This run uses the ASAP7 PDK with modified .lib files. The gates' delay, capacitance and power values were changed, so the results differ from those of the original ASAP7. The other PDK files (.lef, .gds, wire RC) are unchanged.

$ cat config.mk
export PLATFORM = asap7
export DESIGN_NAME = led_ctrl
export DESIGN_NICKNAME = d
export VERILOG_FILES = /design/src/rtl/led_pkg.sv /design/src/rtl/led_tick.sv /design/src/rtl/led_ctrl.sv
export SDC_FILE = /design/constraint.sdc
export NUM_CORES = 1
export LEC_CHECK = 0
export ABC_CLOCK_PERIOD_IN_PS = 420
export BC_NLDM_LIB_FILES = /design/modified/asap7sc7p5t_AO_RVT_FF_nldm_211120.lib /design/modified/asap7sc7p5t_INVBUF_RVT_FF_nldm_220122.lib /design/modified/asap7sc7p5t_OA_RVT_FF_nldm_211120.lib /design/modified/asap7sc7p5t_SIMPLE_RVT_FF_nldm_211120.lib /design/modified/asap7sc7p5t_SEQ_RVT_FF_nldm_220123.lib
export BUFFER_PORTS_ARGS = -buffer_cell BUFx2_ASAP7_75t_R
export CAP_MARGIN = 20
export CORE_MARGIN = 1
export CORE_UTILIZATION = 36
export CORNER = BC
export CTS_BUF_LIST = BUFx4_ASAP7_75t_R BUFx8_ASAP7_75t_R
export DETAILED_ROUTE_END_ITERATION = 10
export PLACE_DENSITY = 0.65
export REMOVE_ABC_BUFFERS = 1
export SYNTH_ARGS = -nofsm -noshare
export SYNTH_HDL_FRONTEND = slang
export SYNTH_HIERARCHICAL = 1
export SYNTH_MINIMUM_KEEP_SIZE = 0
export SYNTH_SLANG_ARGS = --single-unit
$ cat constraint.sdc
# times in ps, capacitances in fF
create_clock -name clk -period 420 [get_ports clk]
set_clock_uncertainty 20 [all_clocks]
set_input_delay 126 -clock clk [delete_from_list [all_inputs] [get_ports clk]]
set_output_delay 126 -clock clk [all_outputs]
set_load 2 [all_outputs]
$ cat src/rtl/led_pkg.sv
// led_pkg: shared mode/direction encodings and small helpers for the LED controller.
// Latency: n/a (types, constants and pure functions only).
// Backpressure: n/a.
// Config macro: LED_BLINK_EN selects whether BLINK is part of the mode cycle.
package led_pkg;

  localparam int LED_N = 3;

  typedef enum logic [1:0] {
    MODE_MANUAL = 2'd0,
    MODE_BLINK  = 2'd1,
    MODE_FLOW   = 2'd2
  } mode_e;

  localparam logic DIR_LEFT  = 1'b0;
  localparam logic DIR_RIGHT = 1'b1;

  // Mode sequence on each mode-key press. Without blink support the
  // cycle skips BLINK entirely, so encoding 1 is never reached.
  function automatic mode_e next_mode(input mode_e m);
`ifdef LED_BLINK_EN
    case (m)
      MODE_MANUAL: next_mode = MODE_BLINK;
      MODE_BLINK:  next_mode = MODE_FLOW;
      default:     next_mode = MODE_MANUAL;
    endcase
`else
    case (m)
      MODE_MANUAL: next_mode = MODE_FLOW;
      default:     next_mode = MODE_MANUAL;
    endcase
`endif
  endfunction

  // One-hot rotation: left 001->010->100, right 001->100->010.
  function automatic logic [LED_N-1:0] rotate(input logic [LED_N-1:0] p, input logic dir);
    if (dir == DIR_LEFT) rotate = {p[LED_N-2:0], p[LED_N-1]};
    else                 rotate = {p[0], p[LED_N-1:1]};
  endfunction

endpackage

$ cat src/rtl/led_tick.sv
// led_tick: free-running prescaler producing a one-cycle tick every TICK_DIV clocks.
// Latency: tick is decoded from the counter register; clr restarts the period at 0.
// Backpressure: none; tick is a pulse and is never held.
// Ports: clk, rst (async, active-high), clr (sync restart), tick (cnt == TICK_DIV-1).
module led_tick #(
  parameter int TICK_DIV = 25_000_000
) (
  input  logic clk,
  input  logic rst,
  input  logic clr,
  output logic tick
);

  localparam int CW = $clog2(TICK_DIV);

  logic [CW-1:0] cnt;

  assign tick = (cnt == CW'(TICK_DIV - 1));

  always_ff @(posedge clk or posedge rst) begin
    if (rst)              cnt <= '0;
    else if (clr || tick) cnt <= '0;
    else                  cnt <= cnt + 1'b1;
  end

endmodule

$ cat src/rtl/led_ctrl.sv
// led_ctrl: mode-driven LED pattern controller (manual toggle, blink, running light).
// Latency: key pulses and ticks reach led/mode at the edge that samples them (registered outputs).
// Backpressure: none; press pulses are consumed in the cycle they arrive.
// Ports: clk, rst (async, active-high), key_led[2:0], key_mode -> led[2:0], mode[1:0].
// Config macro: LED_BLINK_EN includes BLINK mode (phase, blink_mask); undefined compiles it out.
module led_ctrl
  import led_pkg::*;
#(
  parameter int TICK_DIV = 25_000_000
) (
  input  logic             clk,
  input  logic             rst,
  input  logic [LED_N-1:0] key_led,
  input  logic             key_mode,
  output logic [LED_N-1:0] led,
  output logic [1:0]       mode
);

  mode_e            mode_q, mode_n;
  logic [LED_N-1:0] man_led, man_led_n;
  logic [LED_N-1:0] pos, pos_n;
  logic             dir, dir_n;
  logic             run, run_n;
  logic [LED_N-1:0] led_q, led_n;
  logic             tick;
`ifdef LED_BLINK_EN
  logic [LED_N-1:0] blink_mask, blink_mask_n;
  logic             phase, phase_n;
`endif

  // Every mode change restarts the pattern period from zero.
  led_tick #(.TICK_DIV(TICK_DIV)) u_tick (
    .clk  (clk),
    .rst  (rst),
    .clr  (key_mode),
    .tick (tick)
  );

  always_ff @(posedge clk or posedge rst) begin
    if (rst) begin
      mode_q     <= MODE_MANUAL;
      man_led    <= '0;
      pos        <= LED_N'(1);
      dir        <= DIR_LEFT;
      run        <= 1'b1;
      led_q      <= '0;
`ifdef LED_BLINK_EN
      blink_mask <= '1;
      phase      <= 1'b1;
`endif
    end else begin
      mode_q     <= mode_n;
      man_led    <= man_led_n;
      pos        <= pos_n;
      dir        <= dir_n;
      run        <= run_n;
      led_q      <= led_n;
`ifdef LED_BLINK_EN
      blink_mask <= blink_mask_n;
      phase      <= phase_n;
`endif
    end
  end

  always_comb begin
    mode_n       = mode_q;
    man_led_n    = man_led;
    pos_n        = pos;
    dir_n        = dir;
    run_n        = run;
    led_n        = '0;
`ifdef LED_BLINK_EN
    blink_mask_n = blink_mask;
    phase_n      = phase;
`endif

    if (key_mode) begin
      // Mode change takes priority: LED keys and the tick are dropped this cycle.
      mode_n = next_mode(mode_q);
      case (mode_n)
`ifdef LED_BLINK_EN
        MODE_BLINK: phase_n = 1'b1;
`endif
        MODE_FLOW: begin
          pos_n = LED_N'(1);
          dir_n = DIR_LEFT;
          run_n = 1'b1;
        end
        default: ;
      endcase
    end else begin
      case (mode_q)
        MODE_MANUAL: man_led_n = man_led ^ key_led;
`ifdef LED_BLINK_EN
        MODE_BLINK: begin
          blink_mask_n = blink_mask ^ key_led;
          if (tick) phase_n = ~phase;
        end
`endif
        MODE_FLOW: begin
          // Both direction keys together cancel out and leave dir alone.
          if (key_led[0] && !key_led[1]) dir_n = DIR_LEFT;
          if (key_led[1] && !key_led[0]) dir_n = DIR_RIGHT;
          run_n = run ^ key_led[2];
          // A same-cycle direction press steers this rotation; a same-cycle
          // run toggle only affects later ticks, hence the old run here.
          if (tick && run) pos_n = rotate(pos, dir_n);
        end
        default: ;
      endcase
    end

    case (mode_n)
      MODE_MANUAL: led_n = man_led_n;
`ifdef LED_BLINK_EN
      MODE_BLINK:  led_n = blink_mask_n & {LED_N{phase_n}};
`endif
      MODE_FLOW:   led_n = pos_n;
      default:     led_n = '0;
    endcase
  end

  assign led  = led_q;
  assign mode = mode_q;

endmodule
$ cat asap7_excerpts/config.mk
# Some lines of asap7/config.mk
# A value set with ?= is a default, which the design's own settings replace.
export DONT_USE_CELLS          = *x1p*_ASAP7* *xp*_ASAP7*
export DONT_USE_CELLS          += SDF* ICG*
export IO_PLACER_H             ?= M4
export IO_PLACER_V             ?= M5
export PLACE_DENSITY ?= 0.60
export MIN_ROUTING_LAYER       ?= M2
export MIN_CLK_ROUTING_LAYER   ?= M4
export MAX_ROUTING_LAYER       ?= M7
$ cat asap7_excerpts/tech.lef
# Some lines of asap7/lef/asap7_tech_1x_201209.lef
LAYER M2
  TYPE ROUTING ;
  DIRECTION HORIZONTAL ;
  WIDTH 0.018 ;
  PITCH 0.045 0.036 ;
END M2
LAYER M3
  TYPE ROUTING ;
  DIRECTION VERTICAL ;
  PITCH 0.036 ;
  WIDTH 0.018 ;
END M3
LAYER M4
  TYPE ROUTING ;
  DIRECTION HORIZONTAL ;
  PITCH 0.048 ;
  WIDTH 0.024 ;
END M4
LAYER M5
  TYPE ROUTING ;
  DIRECTION VERTICAL ;
  PITCH 0.048 ;
  WIDTH 0.024 ;
END M5
LAYER M6
  TYPE ROUTING ;
  DIRECTION HORIZONTAL ;
  PITCH 0.064 ;
  WIDTH 0.032 ;
END M6
LAYER M7
  TYPE ROUTING ;
  DIRECTION VERTICAL ;
  PITCH 0.064 ;
  WIDTH 0.032 ;
  TYPE ROUTING ;
  DIRECTION VERTICAL ;
END M7
# Some lines of asap7/lef/asap7sc7p5t_28_R_1x_220121a.lef
SITE asap7sc7p5t
  CLASS CORE ;
  SIZE 0.054 BY 0.270 ;
END asap7sc7p5t
$ cat asap7_excerpts/setRC.tcl
# Some lines of asap7/setRC.tcl
# Resistance in kohm and capacitance in fF, per um of wire. Final timing uses extracted values instead.
set_layer_rc -layer M2 -resistance 4.62311E-02 -capacitance 1.84542E-01
set_layer_rc -layer M3 -resistance 3.63251E-02 -capacitance 1.53955E-01
set_layer_rc -layer M4 -resistance 2.03083E-02 -capacitance 1.89434E-01
set_layer_rc -layer M5 -resistance 1.93005E-02 -capacitance 1.71593E-01
set_layer_rc -layer M6 -resistance 1.18619E-02 -capacitance 1.76146E-01
set_layer_rc -layer M7 -resistance 1.25311E-02 -capacitance 1.47030E-01
set_wire_rc -signal -resistance 3.23151E-02 -capacitance 1.73323E-01
set_wire_rc -clock -resistance 5.13971E-02 -capacitance 1.44549E-01
$ cat asap7_excerpts/modified/cells.lib
/* Modified .lib (not the original ASAP7 values) */
/* An excerpt, not the whole library; the values are the modified ones that the flow read. Cells:
   for some kinds of gate, the type with the most instances after synthesis of the first run. Some
   cells of the worst setup path after synthesis of the first run are included. Delay tables are
   given for some arcs of that path, cut to the rows and columns near its slews and loads. The other
   tables are samples, cut to their first index points. Units and nominal conditions, the same in
   each file, are given once. Everything else is left out. */
/* /design/modified/asap7sc7p5t_AO_RVT_FF_nldm_211120.lib (modified) */
library (asap7sc7p5t_AO_RVT_FF_nldm_211120) {
  delay_model : table_lookup;
  capacitive_load_unit (1,ff);
  leakage_power_unit : "1pW";
  time_unit : "1ps";
  voltage_unit : "1V";
  input_threshold_pct_fall : 50;
  input_threshold_pct_rise : 50;
  nom_voltage : 0.77;
  output_threshold_pct_fall : 50;
  output_threshold_pct_rise : 50;
  slew_lower_threshold_pct_fall : 10;
  slew_lower_threshold_pct_rise : 10;
  slew_upper_threshold_pct_fall : 90;
  slew_upper_threshold_pct_rise : 90;
  lu_table_template (delay_template_7x7_x1) {
    variable_1 : input_net_transition;
    variable_2 : total_output_net_capacitance;
  }
  cell (AO21x1_ASAP7_75t_R) {
    area : 0.08748;
    leakage_power () {
      value : 41.0076;
    }
    pin (Y) {
      direction : output;
      function : "(A1 * A2) + (B)";
      max_capacitance : 46.08;
      timing () {
        related_pin : "A1";
        timing_sense : positive_unate;
        timing_type : combinational;
        cell_rise (delay_template_7x7_x1) {
          index_1 ("5, 10, 20");
          index_2 ("0.72, 1.44, 2.88");
          values ( \
            "6.15275, 7.2878, 9.32085", \
            "6.59085, 7.72775, 9.7581", \
            "7.3162, 8.4739, 10.5259" \
          );
        }
      }
    }
    pin (A1) {
      direction : input;
      capacitance : 0.663409;
    }
    pin (A2) {
      direction : input;
      capacitance : 0.678565;
    }
    pin (B) {
      direction : input;
      capacitance : 0.678875;
    }
  }
}
/* /design/modified/asap7sc7p5t_INVBUF_RVT_FF_nldm_220122.lib (modified) */
library (asap7sc7p5t_INVBUF_RVT_FF_nldm_211120) {
  lu_table_template (delay_template_7x7_x1) {
    variable_1 : input_net_transition;
    variable_2 : total_output_net_capacitance;
  }
  cell (BUFx2_ASAP7_75t_R) {
    area : 0.0729;
    pin (Y) {
      direction : output;
      function : "A";
      max_capacitance : 92.16;
      timing () {
        related_pin : "A";
        timing_sense : positive_unate;
        timing_type : combinational;
        cell_fall (delay_template_7x7_x1) {
          index_1 ("5, 10");
          index_2 ("5.76, 11.52");
          values ( \
            "13.4005, 18.1905", \
            "14.5116, 19.3001" \
          );
        }
      }
    }
    pin (A) {
      direction : input;
      capacitance : 0.628976;
    }
  }
  cell (BUFx6f_ASAP7_75t_R) {
    area : 0.1458;
    leakage_power () {
      value : 247.883;
    }
    pin (Y) {
      direction : output;
      function : "A";
      max_capacitance : 184.32;
    }
    pin (A) {
      direction : input;
      capacitance : 1.45314;
    }
  }
  cell (INVx1_ASAP7_75t_R) {
    area : 0.04374;
    leakage_power () {
      value : 30.0069;
    }
    pin (Y) {
      direction : output;
      function : "!A";
      max_capacitance : 46.08;
      timing () {
        related_pin : "A";
        timing_sense : negative_unate;
        timing_type : combinational;
        cell_rise (delay_template_7x7_x1) {
          index_1 ("10, 20");
          index_2 ("2.88, 5.76, 11.52");
          values ( \
            "6.54586, 10.4977, 18.3401", \
            "8.35864, 12.3125, 20.1301" \
          );
        }
      }
    }
    pin (A) {
      direction : input;
      capacitance : 0.875156;
    }
  }
}
/* /design/modified/asap7sc7p5t_OA_RVT_FF_nldm_211120.lib (modified) */
library (asap7sc7p5t_OA_RVT_FF_nldm_211120) {
  lu_table_template (delay_template_7x7_x1) {
    variable_1 : input_net_transition;
    variable_2 : total_output_net_capacitance;
  }
  power_lut_template (power_template_7x7_x1) {
    variable_1 : input_transition_time;
    variable_2 : total_output_net_capacitance;
  }
  cell (OAI21x1_ASAP7_75t_R) {
    area : 0.11664;
    leakage_power () {
      value : 44.8716;
    }
    pin (Y) {
      direction : output;
      function : "(!A1 * !A2) + (!B)";
      max_capacitance : 46.08;
      timing () {
        related_pin : "A1";
        timing_sense : negative_unate;
        timing_type : combinational;
        cell_rise (delay_template_7x7_x1) {
          index_1 ("5, 10");
          index_2 ("0.72, 1.44");
          values ( \
            "4.04077, 5.05622", \
            "4.83865, 5.83816" \
          );
        }
      }
      internal_power () {
        related_pin : "B";
        when : "(!A1 * A2)";
        rise_power (power_template_7x7_x1) {
          index_1 ("5, 10, 20");
          index_2 ("0.72, 1.44, 2.88");
          values ( \
            "0.295898, 0.30162, 0.309578", \
            "0.289044, 0.292496, 0.299791", \
            "0.289126, 0.291746, 0.294476" \
          );
        }
      }
    }
    pin (A1) {
      direction : input;
      capacitance : 1.32595;
    }
    pin (A2) {
      direction : input;
      capacitance : 1.15444;
    }
    pin (B) {
      direction : input;
      capacitance : 1.47541;
    }
  }
}
/* /design/modified/asap7sc7p5t_SIMPLE_RVT_FF_nldm_211120.lib (modified) */
library (asap7sc7p5t_SIMPLE_RVT_FF_nldm_250407) {
  lu_table_template (delay_template_7x7) {
    variable_1 : input_net_transition;
    variable_2 : total_output_net_capacitance;
  }
  power_lut_template (power_template_7x7) {
    variable_1 : input_transition_time;
    variable_2 : total_output_net_capacitance;
  }
  cell (AND3x1_ASAP7_75t_R) {
    area : 0.08748;
    cell_leakage_power : 39.979;
    leakage_power () {
      value : 39.979;
    }
    pin (Y) {
      direction : output;
      function : "(A * B * C)";
      max_capacitance : 46.08;
      timing () {
        related_pin : "A";
        timing_sense : positive_unate;
        timing_type : combinational;
        cell_rise (delay_template_7x7) {
          index_1 ("10, 20");
          index_2 ("0.72, 1.44");
          values ( \
            "10.0414, 11.5444", \
            "11.511, 13.022" \
          );
        }
      }
      internal_power () {
        related_pin : "C";
        rise_power (power_template_7x7) {
          index_1 ("5, 10");
          index_2 ("0.72, 1.44, 2.88");
          values ( \
            "0.423686, 0.435192, 0.449076", \
            "0.411193, 0.422575, 0.436502" \
          );
        }
      }
    }
    pin (A) {
      direction : input;
      capacitance : 0.731721;
    }
    pin (B) {
      direction : input;
      capacitance : 0.685941;
    }
    pin (C) {
      direction : input;
      capacitance : 0.722867;
    }
  }
  cell (NAND2x1_ASAP7_75t_R) {
    area : 0.08748;
    cell_leakage_power : 46.0044;
    leakage_power () {
      value : 46.0044;
    }
    pin (Y) {
      direction : output;
      function : "(!A) + (!B)";
      max_capacitance : 46.08;
      timing () {
        related_pin : "A";
        timing_sense : negative_unate;
        timing_type : combinational;
        cell_rise (delay_template_7x7) {
          index_1 ("5, 10, 20");
          index_2 ("0.72, 1.44");
          values ( \
            "6.5917, 8.29362", \
            "7.98488, 9.69697", \
            "10.4502, 12.4873" \
          );
        }
      }
    }
    pin (A) {
      direction : input;
      capacitance : 1.52136;
    }
    pin (B) {
      direction : input;
      capacitance : 1.52358;
    }
  }
  cell (NOR2x1_ASAP7_75t_R) {
    area : 0.08748;
    cell_leakage_power : 24.3126;
    leakage_power () {
      value : 24.3126;
    }
    pin (Y) {
      direction : output;
      function : "(!A * !B)";
      max_capacitance : 46.08;
      timing () {
        related_pin : "A";
        timing_sense : negative_unate;
        timing_type : combinational;
        cell_rise (delay_template_7x7) {
          index_1 ("5, 10, 20");
          index_2 ("0.72, 1.44, 2.88");
          values ( \
            "4.46188, 5.70414, 8.13384", \
            "5.26333, 6.54524, 8.9871", \
            "6.29585, 7.82425, 10.5375" \
          );
        }
      }
    }
    pin (A) {
      direction : input;
      capacitance : 1.11123;
    }
    pin (B) {
      direction : input;
      capacitance : 1.12627;
    }
  }
  cell (OR3x1_ASAP7_75t_R) {
    area : 0.08748;
    cell_leakage_power : 53.877;
    leakage_power () {
      value : 53.877;
    }
    pin (Y) {
      direction : output;
      function : "(A) + (B) + (C)";
      max_capacitance : 46.08;
      timing () {
        related_pin : "A";
        timing_sense : positive_unate;
        timing_type : combinational;
        cell_rise (delay_template_7x7) {
          index_1 ("5, 10, 20");
          index_2 ("0.72, 1.44");
          values ( \
            "5.39219, 6.51569", \
            "6.15179, 7.27672", \
            "7.18934, 8.33047" \
          );
        }
      }
    }
    pin (A) {
      direction : input;
      capacitance : 0.745212;
    }
    pin (B) {
      direction : input;
      capacitance : 0.699033;
    }
    pin (C) {
      direction : input;
      capacitance : 0.736746;
    }
  }
  cell (TIEHIx1_ASAP7_75t_R) {
    area : 0.04374;
    cell_leakage_power : 0.467017;
    leakage_power () {
      value : 0.467017;
    }
    pin (H) {
      direction : output;
      function : "1";
    }
  }
  cell (XNOR2x2_ASAP7_75t_R) {
    area : 0.16038;
    cell_leakage_power : 86.4444;
    leakage_power () {
      value : 86.4444;
    }
    pin (Y) {
      direction : output;
      function : "(A * B) + (!A * !B)";
      max_capacitance : 92.16;
      timing () {
        related_pin : "B";
        timing_sense : non_unate;
        timing_type : combinational;
        cell_rise (delay_template_7x7) {
          index_1 ("5, 10");
          index_2 ("1.44, 2.88, 5.76");
          values ( \
            "18.0496, 20.0726, 23.6878", \
            "19.3557, 21.3725, 24.9921" \
          );
        }
      }
    }
    pin (A) {
      direction : input;
      capacitance : 1.21211;
    }
    pin (B) {
      direction : input;
      capacitance : 1.13606;
    }
  }
}
/* /design/modified/asap7sc7p5t_SEQ_RVT_FF_nldm_220123.lib (modified) */
library (asap7sc7p5t_SEQ_RVT_FF_nldm_220123) {
  lu_table_template (delay_template_7x7) {
    variable_1 : input_net_transition;
    variable_2 : total_output_net_capacitance;
  }
  power_lut_template (passive_power_template_7x1) {
    variable_1 : input_transition_time;
  }
  cell (DFFASRHQNx1_ASAP7_75t_R) {
    area : 0.37908;
    leakage_power () {
      value : 196.391;
    }
    pin (QN) {
      direction : output;
      function : "IQN";
      max_capacitance : 46.08;
      timing () {
        related_pin : "CLK";
        timing_sense : non_unate;
        timing_type : rising_edge;
        cell_rise (delay_template_7x7) {
          index_1 ("5, 10, 20");
          index_2 ("0.72, 1.44");
          values ( \
            "23.6441, 25.9045", \
            "24.6138, 26.8806", \
            "26.3468, 28.6139" \
          );
        }
      }
    }
    pin (CLK) {
      direction : input;
      capacitance : 0.477994;
      internal_power () {
        when : "(!D * !RESETN * !SETN * !QN)";
        rise_power (passive_power_template_7x1) {
          index_1 ("5, 10, 20");
          values ( \
            "0.28098, 0.276914, 0.272976" \
          );
        }
      }
    }
    pin (D) {
      direction : input;
      capacitance : 0.592258;
    }
    pin (RESETN) {
      direction : input;
      capacitance : 0.762764;
    }
    pin (SETN) {
      direction : input;
      capacitance : 1.10624;
    }
    ff (IQN,IQNN) {
      clear : "!SETN";
      clocked_on : "CLK";
      next_state : "!D";
      preset : "!RESETN";
    }
  }
}
The following results are with the modified .lib, not the original.
# --- Yosys cells after proc, flatten, opt, wreduce, memory -nomap -nowiden ---
# Index checks and enable logic that the tools add are counted.
totals:
  regBits: 38
  input_bits: 6
  out_inout_bits: 5
classes:
  addsub: 1
  n_eq_ne: 5
  mux: 22
  bitwise: 2
  n_reduce_logical: 10
ops:
  columns: ["op", "count"]
  rows:
  - ["$add A25 B1 Y25 const B", 1]
  - ["$eq A25 B25 Y1 const B", 1]
  - ["$mux W25", 1]
  - ["$mux W3", 7]
  - ["$mux W1", 10]
  - ["$eq A2 B2 Y1 const B", 3]
  - ["$mux W2", 3]
  - ["$pmux W3 S2", 1]
  - ["$logic_not A2 Y1", 2]
  - ["$logic_and A1 B1 Y1", 3]
  - ["$xor A3 B3 Y3", 1]
  - ["$logic_not A1 Y1", 2]
  - ["$ne A2 B1 Y1 const B", 1]
  - ["$reduce_and A2 Y1", 1]
  - ["$reduce_bool A2 Y1", 1]
  - ["$logic_or A1 B1 Y1", 1]
  - ["$xor A1 B1 Y1", 1]

# --- Depth between registers and ports, before layout ---
# Gate-level depths: netlist of the first run.
logic_depth:
  word_depth: 11
  depth_mapped: 11

# --- Cells and area by module ---
# Netlist of the first run, hierarchy kept.
by_module_without_submodules:
  columns: ["mod", "instances", "cells_each", "area_per_inst_um2"]
  rows:
  - ["led_tick", 1, 131, 20.048]
  - ["led_ctrl", 1, 89, 11.999]

# --- Worst setup path after synthesis of the first run ---
# Ideal clock, no wire load.
synth_timing:
  kind: "in2reg"
  start: "input key_mode"
  end: "register man_led[0]"
  setup_ps: 9.3
  arrival_ps: 178.2
  t_required_ps: 390.7
  slack_ps: 212.5
  path_stages: 4
  path_buffers: 1
  path_cell_list: "BUFx2 -> INVx1 -> AND3x1 -> XNOR2x2"
synth_via:
  elab_chain_cells: 1
synth_lines:
  columns: ["item", "line", "text"]
  rows:
  - ["from (decl)", "led_ctrl.sv:14", "input logic key_mode,"]
  - ["$mux W3", "led_ctrl.sv:77", "if (key_mode) begin"]
  - ["net man_led_n[0]", "led_ctrl.sv:20", "logic [LED_N-1:0] man_led, man_led_n;"]
  - ["to (signal assigned)", "led_ctrl.sv:53", "man_led <= man_led_n;"]
  - ["to (decl)", "led_ctrl.sv:20", null]
# The timed path passes the listed nets, and every way through them passes these cells.
# A chain may end at the register's enable or synchronous reset.

# --- Worst setup path in the final report of the first run ---
layout_timing:
  start: "register mode_q[1] (netlist: mode[1])"
  end: "output mode[1]"
layout_lines:
  columns: ["item", "line", "text"]
  rows:
  - ["from (decl)", "led_ctrl.sv:19", "mode_e mode_q, mode_n;"]
  - ["from (signal assigned)", "led_ctrl.sv:52", "mode_q <= mode_n;"]
  - ["to (decl)", "led_ctrl.sv:16", "output logic [1:0] mode"]
# No word-level cell between the ends.

# --- Cells and area after synthesis of the first run, for the excerpt's cell types ---
synth_cell_usage:
  columns: ["lib_cell", "count", "total_area_um2"]
  rows:
  - ["DFFASRHQNx1", 38, 14.405]
  - ["INVx1", 25, 1.094]
  - ["AND3x1", 23, 2.012]
  - ["OAI21x1", 14, 1.633]
  - ["OR3x1", 13, 1.137]
  - ["NAND2x1", 11, 0.962]
  - ["NOR2x1", 8, 0.700]
  - ["XNOR2x2", 7, 1.123]
  - ["AO21x1", 6, 0.525]
  - ["BUFx6f", 5, 0.729]
  - ["BUFx2", 3, 0.219]
  - ["TIEHIx1", 2, 0.087]
  - ["other types (17)", 65, 7.421]
  - ["all cells", 220, 32.047]

# --- Cell delays on the worst setup path before layout of the first run ---
# Ideal clock, no wire load.
synth_launch:
  kind: "in2reg"
  input_arrival_ps: 126.0
synth_path_arcs:
  columns: ["lib_cell", "arc", "edges", "input_transition_ps", "output_load_fF", "arc_delay_ps"]
  rows:
  - ["BUFx2", "A -> Y", "fall -> fall", 0.0, 7.84, 14.0]
  - ["INVx1", "A -> Y", "fall -> rise", 15.4, 4.18, 9.3]
  - ["AND3x1", "A -> Y", "rise -> rise", 14.4, 1.14, 11.6]
  - ["XNOR2x2", "B -> Y", "rise -> rise", 6.7, 0.59, 17.3]
synth_capture:
  arrival_ps: 178.2
  t_required_ps: 390.7
  slack_ps: 212.5

The following results are with the modified .lib, not the original.
==> results.toml, run 1 <==
[timing]
period_needed_ps = 243
worst_pin_slew_ps = 82.0
rsz0062_at_grt = "false"
fin_crit_sh_pct = 57.9
hold_viol_final = 0
maxSlewHeadroom_pct = 74.4
timing.hold.ws_ps = 10.3
setup_tns_ps = 0
max_freq_mhz = 4110
setup_viol = 0
slew_violations = 0

[clock_network]
clkTransAtPathRegs_ps = 12
clock_latency_ps = 29
cts_buffer_depth = 2
cts-root-buf = "BUFx4"
cts_tree = "built"
ctsHoldBuffers = 0
cts_sinks = 38
cts.htree.levels = 2
cts_setup_buffers = 0
cts_buffers = 5
cts-resized-gates = 0

[grt]
grt_pass1_vias = 1911
grt_usage_pct = 5.01
overflow = 0
grt_pass1_wl_um = 881
grt_max_degree = 26

[placed_design]
hpwl_um = 367
gp_congestion = 0.533
port_buffers = 10

[finish]
fillers = 442
multi_input_area_um2 = 15.1
nets = 267
drive_above_1_share_pct = 24.8
area_delta_synth_final_pct = 11.8
seqCellArea_um2 = 14.4
num_antenna_cells = 0

[route]
via_per_inst = 6.18
first_pass_iters = 4
initialDrtViolationCount = 64
drt_wl_total_um = 517
ant_nets = 0
dr_total_vias = 2038
drc_errors = 0
avgRoutedWirePerCell_um = 1.57

[yosys]
avgSynthCellArea_um2 = 0.146
ys_types = 29
ys_seq_area_share_pct = 44.9
syn_area_um2 = 32.0
synth_cells = 220
synth_warnings = 33
ys_ff_latch = 38

[die]
start_util_pct = 37.2
die_width_um = 11.4
die-area_um2 = 131
row_count = 34
die_y_um = 11.4
io_pins = 11
core_um2 = 86.3

[min_path]
hold_path_class = "reg2reg"

[critical_path]
crit_type = "reg2out"
r2r_slack_ps = 232
cp-start-kind = "flop"
critPathCaptureType = "primary output"
crit_required_ps = 274
cp_data_arrival_time_ps = 97
cp_max_fo = 10

[power]
p_leak_nw = 11.7
cellPowerDensity_nw_per_um2 = 7290
peakVddDrop_uv = 1710

[job]
maxCapViolations = 0

[outcome]
outcome = "finished clean"
through the flow:
step	utilization [%]	instance area [µm²]	std cells	worst slack [ps]	total power, W
detailed placement	40.6	35.0	322	189	0.000176
finish	41.5	35.8	330	177	0.000261
global placement	40.6	35.0	322	190	0.000176
global route	41.5	35.8	330	172	0.000272
CTS	41.5	35.8	330	177	0.000264
floorplan	-	32.3	244	211	0.000162
state kept, by name, summed over array words and instances (netlist names):
| register | count |
|---|---|
| led | 3 |
| dir | 1 |
| man_led | 3 |
| pos | 3 |
| u_tick/cnt | 25 |
| run | 1 |
| mode | 2 |
worst max-delay path, cell delays in order (launching register included):
cell	delay [ps]
DFFASRHQNx1	44
INVx1	10
BUFx2	11
cells in the mapped netlist:
| cell | number | area share, % |
|---|---|---|
| OA211x2 | 10 | 3.6 |
| AO31x2 | 2 | 1.5 |
| NOR2x1 | 8 | 2.2 |
| OA31x2 | 1 | 0.68 |
| OAI22x1 | 1 | 0.45 |
| AO221x1 | 1 | 0.45 |
| NAND2x1 | 11 | 3.0 |
| OR5x1 | 8 | 2.9 |
| AND2x2 | 10 | 2.7 |
| XOR2x2 | 3 | 1.5 |
| OR3x1 | 13 | 3.5 |
| DFFASRHQNx1 | 38 | 45 |
| OA21x2 | 6 | 1.9 |
| AOI22x1 | 1 | 0.45 |
| BUFx2 | 3 | 0.68 |
| AO21x1 | 6 | 1.6 |
| INVx1 | 25 | 3.4 |
| AO221x2 | 1 | 0.50 |
| NOR3x1 | 1 | 0.50 |
| TIEHIx1 | 2 | 0.27 |
| BUFx6f | 5 | 2.3 |
| BUFx3 | 4 | 1.1 |
| INVx5 | 1 | 0.32 |
| OR4x1 | 9 | 2.9 |
| OR2x2 | 5 | 1.4 |
| XNOR2x2 | 7 | 3.5 |
| OAI21x1 | 14 | 5.1 |
| AO21x2 | 1 | 0.32 |
| AND3x1 | 23 | 6.3 |
layout by cell type, fill, tap and decap left out, types with 2 or more instances in the layout:
master,count
OR2x2,5
OAI21x1,14
OA211x2,10
BUFx2,10
AND3x1,23
AND2x2,10
OR4x1,9
OA21x2,6
BUFx4,5
TIEHIx1,38
OR3x1,13
NOR2x1,8
INVx2,2
DFFASRHQNx1,38
XOR2x2,3
XNOR2x2,7
AO31x2,2
INVx1,25
OR5x1,8
AO21x1,6
NAND2x1,11
layout make-up:
type	instances	share of cell area [%]
well taps	68	5.53
flip-flops and latches	38	40.2
repair buffers	10	2.03
tie cells	38	4.64
inverters	26	3.34
multi-input cells	142	42.0
clock inverters	2	0.325
clock buffers	6	1.91
final timing paths:
| kind | from | endpoint | cells after the start |
|---|---|---|---|
| hold reg to reg | pos[2] | pos[2] | 2 |
| min in group asynchronous | rst | led[0] | 2 |
| setup reg to reg | u_tick/cnt[13] | led[0] | 9 |
| max in group asynchronous | rst | u_tick/cnt[23] | 2 |
| setup / recovery | mode[1] | mode[1] | 2 |
| hold / removal | pos[2] | pos[2] | 2 |
per-layer routing:
metal / up-vias / routed length [µm] / track usage, %
M1: 805 / - / -
M2: 1154 / 220 / 12.1
M3: 66 / 251 / 9.50
M4: 13 / 30 / 1.11
M5: 0 / 15 / 1.83
M6: 0 / 0 / 0
M7: - / 0 / 0
power breakdown:
group	internal (W)	leakage [nW]	switching, W	total [W]
Clock	0.0000428	0.566	0.0000449	0.0000877
Sequential	0.0000884	4.10	0.0000144	0.000103
Combinational	0.0000410	6.99	0.0000299	0.0000709
Total	0.000172	11.7	0.0000892	0.000261
logic make-up (layout without fill, tap and decap cells):
| logic type | Yosys count | after routing | share of synthesized area [%] |
|---|---|---|---|
| AND/OR/NAND/NOR | 88 | 88 | 25.4 |
| AO/OA/AOI/OAI | 44 | 44 | 16.6 |
| flip-flops | 38 | 38 | 44.9 |
| buffers and inverters | 38 | 44 | 7.78 |
| XOR/XNOR | 10 | 10 | 5.00 |
| other | 2 | 38 | 0.273 |
Power figures use the tool's default switching activity.
==> run 2, diff against run 1 <==
--- a/config.mk
+++ b/config.mk
@@ -5,7 +5,7 @@
 export SDC_FILE = /design/constraint.sdc
 export NUM_CORES = 1
 export LEC_CHECK = 0
-export ABC_CLOCK_PERIOD_IN_PS = 420
+export ABC_CLOCK_PERIOD_IN_PS = 240
 export BC_NLDM_LIB_FILES = /design/modified/asap7sc7p5t_AO_RVT_FF_nldm_211120.lib /design/modified/asap7sc7p5t_INVBUF_RVT_FF_nldm_220122.lib /design/modified/asap7sc7p5t_OA_RVT_FF_nldm_211120.lib /design/modified/asap7sc7p5t_SIMPLE_RVT_FF_nldm_211120.lib /design/modified/asap7sc7p5t_SEQ_RVT_FF_nldm_220123.lib
 export BUFFER_PORTS_ARGS = -buffer_cell BUFx2_ASAP7_75t_R
 export CAP_MARGIN = 20
==> constraint.sdc (replaced) <==
# times in ps, capacitances in fF
create_clock -name clk -period 240 [get_ports clk]
set_clock_uncertainty 20 [all_clocks]
set_input_delay 72 -clock clk [delete_from_list [all_inputs] [get_ports clk]]
set_output_delay 72 -clock clk [all_outputs]
set_load 2 [all_outputs]
The following results are with the modified .lib, not the original.
==> run 2 against run 1 <==
Against the previous run: first-iteration DRC count grew 9.4%; worst setup slack lost 120 ps; global-route usage is essentially flat; non-clock buffer count is the same; hold slack lost 0.43 ps; combinational power grew 73%; routed wire length grew 1.4%; register-to-register slack lost 180 ps; sequential power grew 75%; clock power grew 66%; critical path depth is the same; via count grew 3.0%; highest routed layer unchanged.
==> results.toml, run 2 (synthesis results as in run 1) <==
[finish]
utilization_pct = 41.4
fillers = 436
num_antenna_cells = 0
seqCellArea_um2 = 14.4
largest_reg_flops = 25
largest_register = "u_tick/cnt"
drive_above_1_share_pct = 24.5
most-common-layout-cells = "DFFASRHQNx1 (38), TIEHIx1 (38), INVx1 (25), AND3x1 (23), OAI21x1 (14)"
nets = 267
multi_input_area_um2 = 15.1
area_delta_synth_final_pct = 11.6

[timing]
setup_tns_ps = 0
slew_violations = 0
rsz0062_at_grt = "false"
worst_pin_slew_ps = 86.7
hold_viol_final = 0
maxSlewHeadroom_pct = 72.9
max_freq_mhz = 5330
timing.hold.ws_ps = 9.88
setup_viol = 0
period_needed_ps = 188
fin_crit_sh_pct = 78.2

[power]
p_leak_nw = 11.6
cellPowerDensity_nw_per_um2 = 12500
peakVddDrop_uv = 3080
power_w = 0.000448

[clock_network]
cts_buffers = 5
cts_sinks = 38
clkTransAtPathRegs_ps = 11
cts-resized-gates = 0
ctsHoldBuffers = 0
cts-root-buf = "BUFx4"
clock_latency_ps = 28
cts.htree.levels = 2
cts_tree = "built"
cts_setup_buffers = 0
cts_buffer_depth = 2

[route]
ant_nets = 0
drc_errors = 0
avgRoutedWirePerCell_um = 1.59
via_per_inst = 6.38
initialDrtViolationCount = 70
dr_total_vias = 2100
drt_wl_total_um = 524
first_pass_iters = 3

[min_path]
hold_path_class = "reg2reg"

[critical_path]
startpoint = "mode[1]"
endpoint = "mode[1]"
rr_endpoint = "led[0]"
r2r_slack_ps = 55
critPathCaptureType = "primary output"
cp_max_fo = 10
crit_type = "reg2out"
r2r_cells = 9
crit_required_ps = 148
cp-start-kind = "flop"
r2r-start = "u_tick/cnt[13]"
cp_data_arrival_time_ps = 96

[placed_design]
hpwl_um = 378
gp_congestion = 0.561
port_buffers = 10

[grt]
overflow = 0
grt_max_degree = 26
grt_pass1_wl_um = 884
grt_usage_pct = 4.99
grt_pass1_vias = 1896

[die]
core_um2 = 86.3
die_y_um = 11.4
start_util_pct = 37.2
row_count = 34
io_pins = 11
die-area_um2 = 131
die_width_um = 11.4

[job]
maxCapViolations = 0

[outcome]
outcome = "finished clean"
==> run 2: where the power goes <==
group	internal, W	switching, W
clock	0.0000741	0.0000715
sequential	0.000155	0.0000250
combinational	0.0000718	0.0000512
total	0.000301	0.000148
==> run 2: worst max-delay path: stages (launching register included) <==
cell         delay [ps]
DFFASRHQNx1          45
INVx1                10
BUFx2                11
==> run 2: area by class of cell <==
class,instances,area share (%)
inverter,26,3.34
multi-input combinational,142,42.1
timing repair buffer,10,2.04
clock buffer,7,2.00
sequential,38,40.3
tie,38,4.65
tap,68,5.55
==> run 2: layer usage <==
metal / GRT usage [%] / wire length, µm
M6: 0 / 0
M3: 9.73 / 256
M2: 11.8 / 221
M5: 1.87 / 16
M7: 0 / 0
M4: 1.08 / 30
==> run 2: worst min-delay path by stage <==
stage | startpoint | to | slack, ps | cells past startpoint
2_1_floorplan | pos[1] | pos[1] | 9 | 2
3_3_place_gp | pos[2] | pos[2] | 9 | 2
3_5_place_dp | pos[2] | pos[2] | 10 | 2
4_1_cts | pos[2] | pos[2] | 10 | 2
5_1_grt | pos[2] | pos[2] | 11 | 2
6_report | pos[2] | pos[2] | 10 | 2
==> run 2: metrics by stage <==
| step | instance area, µm² | std cells | worst slack, ps |
|---|---|---|---|
| floorplan | 32.3 | 244 | 63.7 |
| global placement | 35.0 | 322 | 58.0 |
| detailed placement | 35.0 | 322 | 57.1 |
| CTS | 35.8 | 329 | 51.8 |
| global route | 35.8 | 329 | 48.7 |
| finish | 35.8 | 329 | 52.2 |
==> run 3, diff against run 2 <==
--- a/config.mk
+++ b/config.mk
@@ -5,7 +5,8 @@
 export SDC_FILE = /design/constraint.sdc
 export NUM_CORES = 1
 export LEC_CHECK = 0
-export ABC_CLOCK_PERIOD_IN_PS = 240
+export ABC_AREA = 1
+export ABC_CLOCK_PERIOD_IN_PS = 170
 export BC_NLDM_LIB_FILES = /design/modified/asap7sc7p5t_AO_RVT_FF_nldm_211120.lib /design/modified/asap7sc7p5t_INVBUF_RVT_FF_nldm_220122.lib /design/modified/asap7sc7p5t_OA_RVT_FF_nldm_211120.lib /design/modified/asap7sc7p5t_SIMPLE_RVT_FF_nldm_211120.lib /design/modified/asap7sc7p5t_SEQ_RVT_FF_nldm_220123.lib
 export BUFFER_PORTS_ARGS = -buffer_cell BUFx2_ASAP7_75t_R
 export CAP_MARGIN = 20
@@ -14,7 +15,7 @@
 export CORNER = BC
 export CTS_BUF_LIST = BUFx4_ASAP7_75t_R BUFx8_ASAP7_75t_R
 export DETAILED_ROUTE_END_ITERATION = 10
-export PLACE_DENSITY = 0.65
+export PLACE_DENSITY = 0.66
 export REMOVE_ABC_BUFFERS = 1
 export SYNTH_ARGS = -nofsm -noshare
 export SYNTH_HDL_FRONTEND = slang
==> constraint.sdc (replaced) <==
# times in ps, capacitances in fF
create_clock -name clk -period 170 [get_ports clk]
set_clock_uncertainty 20 [all_clocks]
set_input_delay 51 -clock clk [delete_from_list [all_inputs] [get_ports clk]]
set_output_delay 51 -clock clk [all_outputs]
set_load 2 [all_outputs]
The following results are with the modified .lib, not the original.
==> run 3 against run 2 <==
Against the previous run: synthesized area grew 21%; sequential power grew 23%; worst setup slack lost 30 ps; synthesized cell count grew 29%; combinational power grew 30%; design area grew 22%; non-clock buffer count grew 6; hold slack lost 0.87 ps; via count grew 17%; critical path depth is the same; critical endpoint is now mode[0]; highest routed layer unchanged.
==> results.toml, run 3 <==
[finish]
nets = 341
largest_reg_flops = 25
drive_above_1_share_pct = 26.0
area_delta_synth_final_pct = 11.8
most-common-layout-cells = "INVx1 (41), DFFASRHQNx1 (38), TIEHIx1 (38), NOR2x1 (31), AOI21x1 (26)"
largest_register = "u_tick/cnt"
final_common_cell = "INVx1"
num_antenna_cells = 0

[power]
power_switching_w = 0.000224
cellPowerDensity_nw_per_um2 = 13600
power_w = 0.000590
clockPowerShare_pct = 35.5
power.internal_w = 0.000366
swShare_pct = 37.9
combPwrFrac_pct = 27.1
peakVddDrop_uv = 4940
seq_power_share_pct = 37.4
p_leak_nw = 14.8

[clock_network]
cts_sinks = 38
cts_setup_buffers = 0
ctsHoldBuffers = 0
cts-resized-gates = 0
cts_buffers = 5
cts_buffer_depth = 2
clock_latency_ps = 28
clkTransAtPathRegs_ps = 12
cts.htree.levels = 2
cts_tree = "built"
cts-root-buf = "BUFx4"

[grt]
grt_pass1_wl_um = 1100
grt_usage_pct = 5.50
grt_pass1_vias = 2361
grt_max_degree = 26
overflow = 0

[timing]
slew_violations = 0
max_freq_mhz = 6750
setup_tns_ps = 0
fin_crit_sh_pct = 87.1
worst_pin_slew_ps = 86.6
hold_viol_final = 0
period_needed_ps = 148
rsz0062_at_grt = "false"
setup_viol = 0
maxSlewHeadroom_pct = 72.9

[yosys]
ys_ff_latch = 38
synth.most_common_cell = "INVx1"
ys.flop_type = "DFFASRHQNx1"
synth-simple-area-share_pct = 31.0
yosysTopAreaCell = "DFFASRHQNx1"
ys_types = 30
synthAdderAreaFrac_pct = 0
avgSynthCellArea_um2 = 0.138
synth-async-reset-ratio_pct = 100
ys_seq_area_share_pct = 37.0
synth_cells = 283
synth_common_cells = "INVx1 (41), DFFASRHQNx1 (38), NOR2x1 (31), AOI21x1 (26), OAI21x1 (25)"
synth_comb_area_leader = "simple AND/OR/NAND/NOR gates"
synth_top_cell_area_share_pct = 37.0
synth_xor_area_share_pct = 3.75
syn_area_um2 = 38.9
synth_compound_area_share_pct = 19.5
synth_area_leaders = "DFFASRHQNx1 (37%), AOI21x1 (7.8%), OAI21x1 (7.5%), NOR2x1 (7.0%), NOR2x2 (6.0%)"
synth_warnings = 33

[critical_path]
critPathCaptureType = "primary output"
r2r_cells = 9
rr_endpoint = "led[0]"
r2r_slack_ps = 30
cp-start-kind = "flop"
crit_required_ps = 99
crit_type = "reg2out"
cp_max_fo = 2
cp_data_arrival_time_ps = 77
r2r-start = "u_tick/cnt[19]"

[route]
first_pass_iters = 2
dr_total_vias = 2453
initialDrtViolationCount = 39
drc_errors = 0
drt_wl_total_um = 636
via_per_inst = 5.97
avgRoutedWirePerCell_um = 1.55
ant_nets = 0

[placed_design]
hpwl_um = 513
port_buffers = 10
gp_congestion = 0.533

[min_path]
whs_path_depth = 3
hold_path_class = "reg2reg"
worstHoldStart = "u_tick/cnt[24]"
min_to = "u_tick/cnt[24]"

[die]
die_y_um = 12.4
start_util_pct = 36.6
row_count = 38
die-area_um2 = 154
io_pins = 11
die_width_um = 12.4
core_um2 = 106

[outcome]
outcome = "finished clean"

[job]
maxCapViolations = 0
[run 3: changes by cell type after synthesis, sizes merged, moves of 6 or more]
cell   delta
OR5       -8
OAI21    +11
INV      +18
XNOR2     -6
OA211    -10
NOR2     +39
AND3      -8
AOI21    +26
AND2     +12
OR3      -12
[run 3: worst max-delay path: stages (launching register included)]
cell and delay [ps]:
DFFASRHQNx1 34, INVx4 5, BUFx2 10
[run 3: kinds of logic (layout without fill, tap and decap cells)]
family	after synthesis	in the layout
buffers and inverters	51	67
other	2	38
flip-flops	38	38
AO/OA/AOI/OAI	64	64
AND/OR/NAND/NOR	119	119
XOR/XNOR	9	9
[run 3: cell type report]
class / count / area (µm²)
tie cells: 38 / 1.66
clock buffers: 7 / 0.714
multi-input cells: 192 / 21.1
repair buffers: 16 / 1.37
inverters: 44 / 2.00
flip-flops and latches: 38 / 14.4
well taps: 76 / 2.22
fillers: 537 / 62.9
[run 3: power by group through the flow]
stage | registers, W | clock network [W] | logic, W
after floorplan | 0.000226 | 0 | 0.000124
after global placement | 0.000224 | 0 | 0.000159
after detailed placement | 0.000225 | 0 | 0.000161
after CTS | 0.000221 | 0.000212 | 0.000161
after global routing | 0.000222 | 0.000222 | 0.000169
final | 0.000221 | 0.000210 | 0.000160
[run 3: metrics by stage]
step	utilization, %	hold WS (ps)	cells	cell area (µm²)	worst slack (ps)
floorplan	-	6.75	312	39.2	37.5
global placement	40.2	8.13	404	42.8	31.9
detailed placement	40.2	8.70	404	42.8	31.6
CTS	40.9	8.85	411	43.5	21.9
global route	40.9	10.1	411	43.5	19.5
finish	40.9	9.00	411	43.5	21.9
[run 3: how the worst max path moves through the flow]
| stage | from | to | slack [ps] | depth (start not counted) |
|---|---|---|---|---|
| after floorplan | u_tick/cnt[8] | led[0] | 37 | 8 |
| after global placement | key_mode | u_tick/cnt[10] | 32 | 4 |
| after detailed placement | key_mode | led[0] | 32 | 6 |
| after CTS | mode[0] | mode[0] | 22 | 2 |
| after global routing | mode[0] | mode[0] | 19 | 2 |
| final | mode[0] | mode[0] | 22 | 2 |
[run 3: per-layer routing]
metal | vias to the layer above | wire length, µm | GRT usage, %
M1 | 982 | - | -
M2 | 1381 | 251 | 12.4
M3 | 83 | 340 | 11.7
M4 | 7 | 38 | 1.63
M5 | 0 | 7 | 1.03
M6 | 0 | 0 | 0
M7 | - | 0 | 0
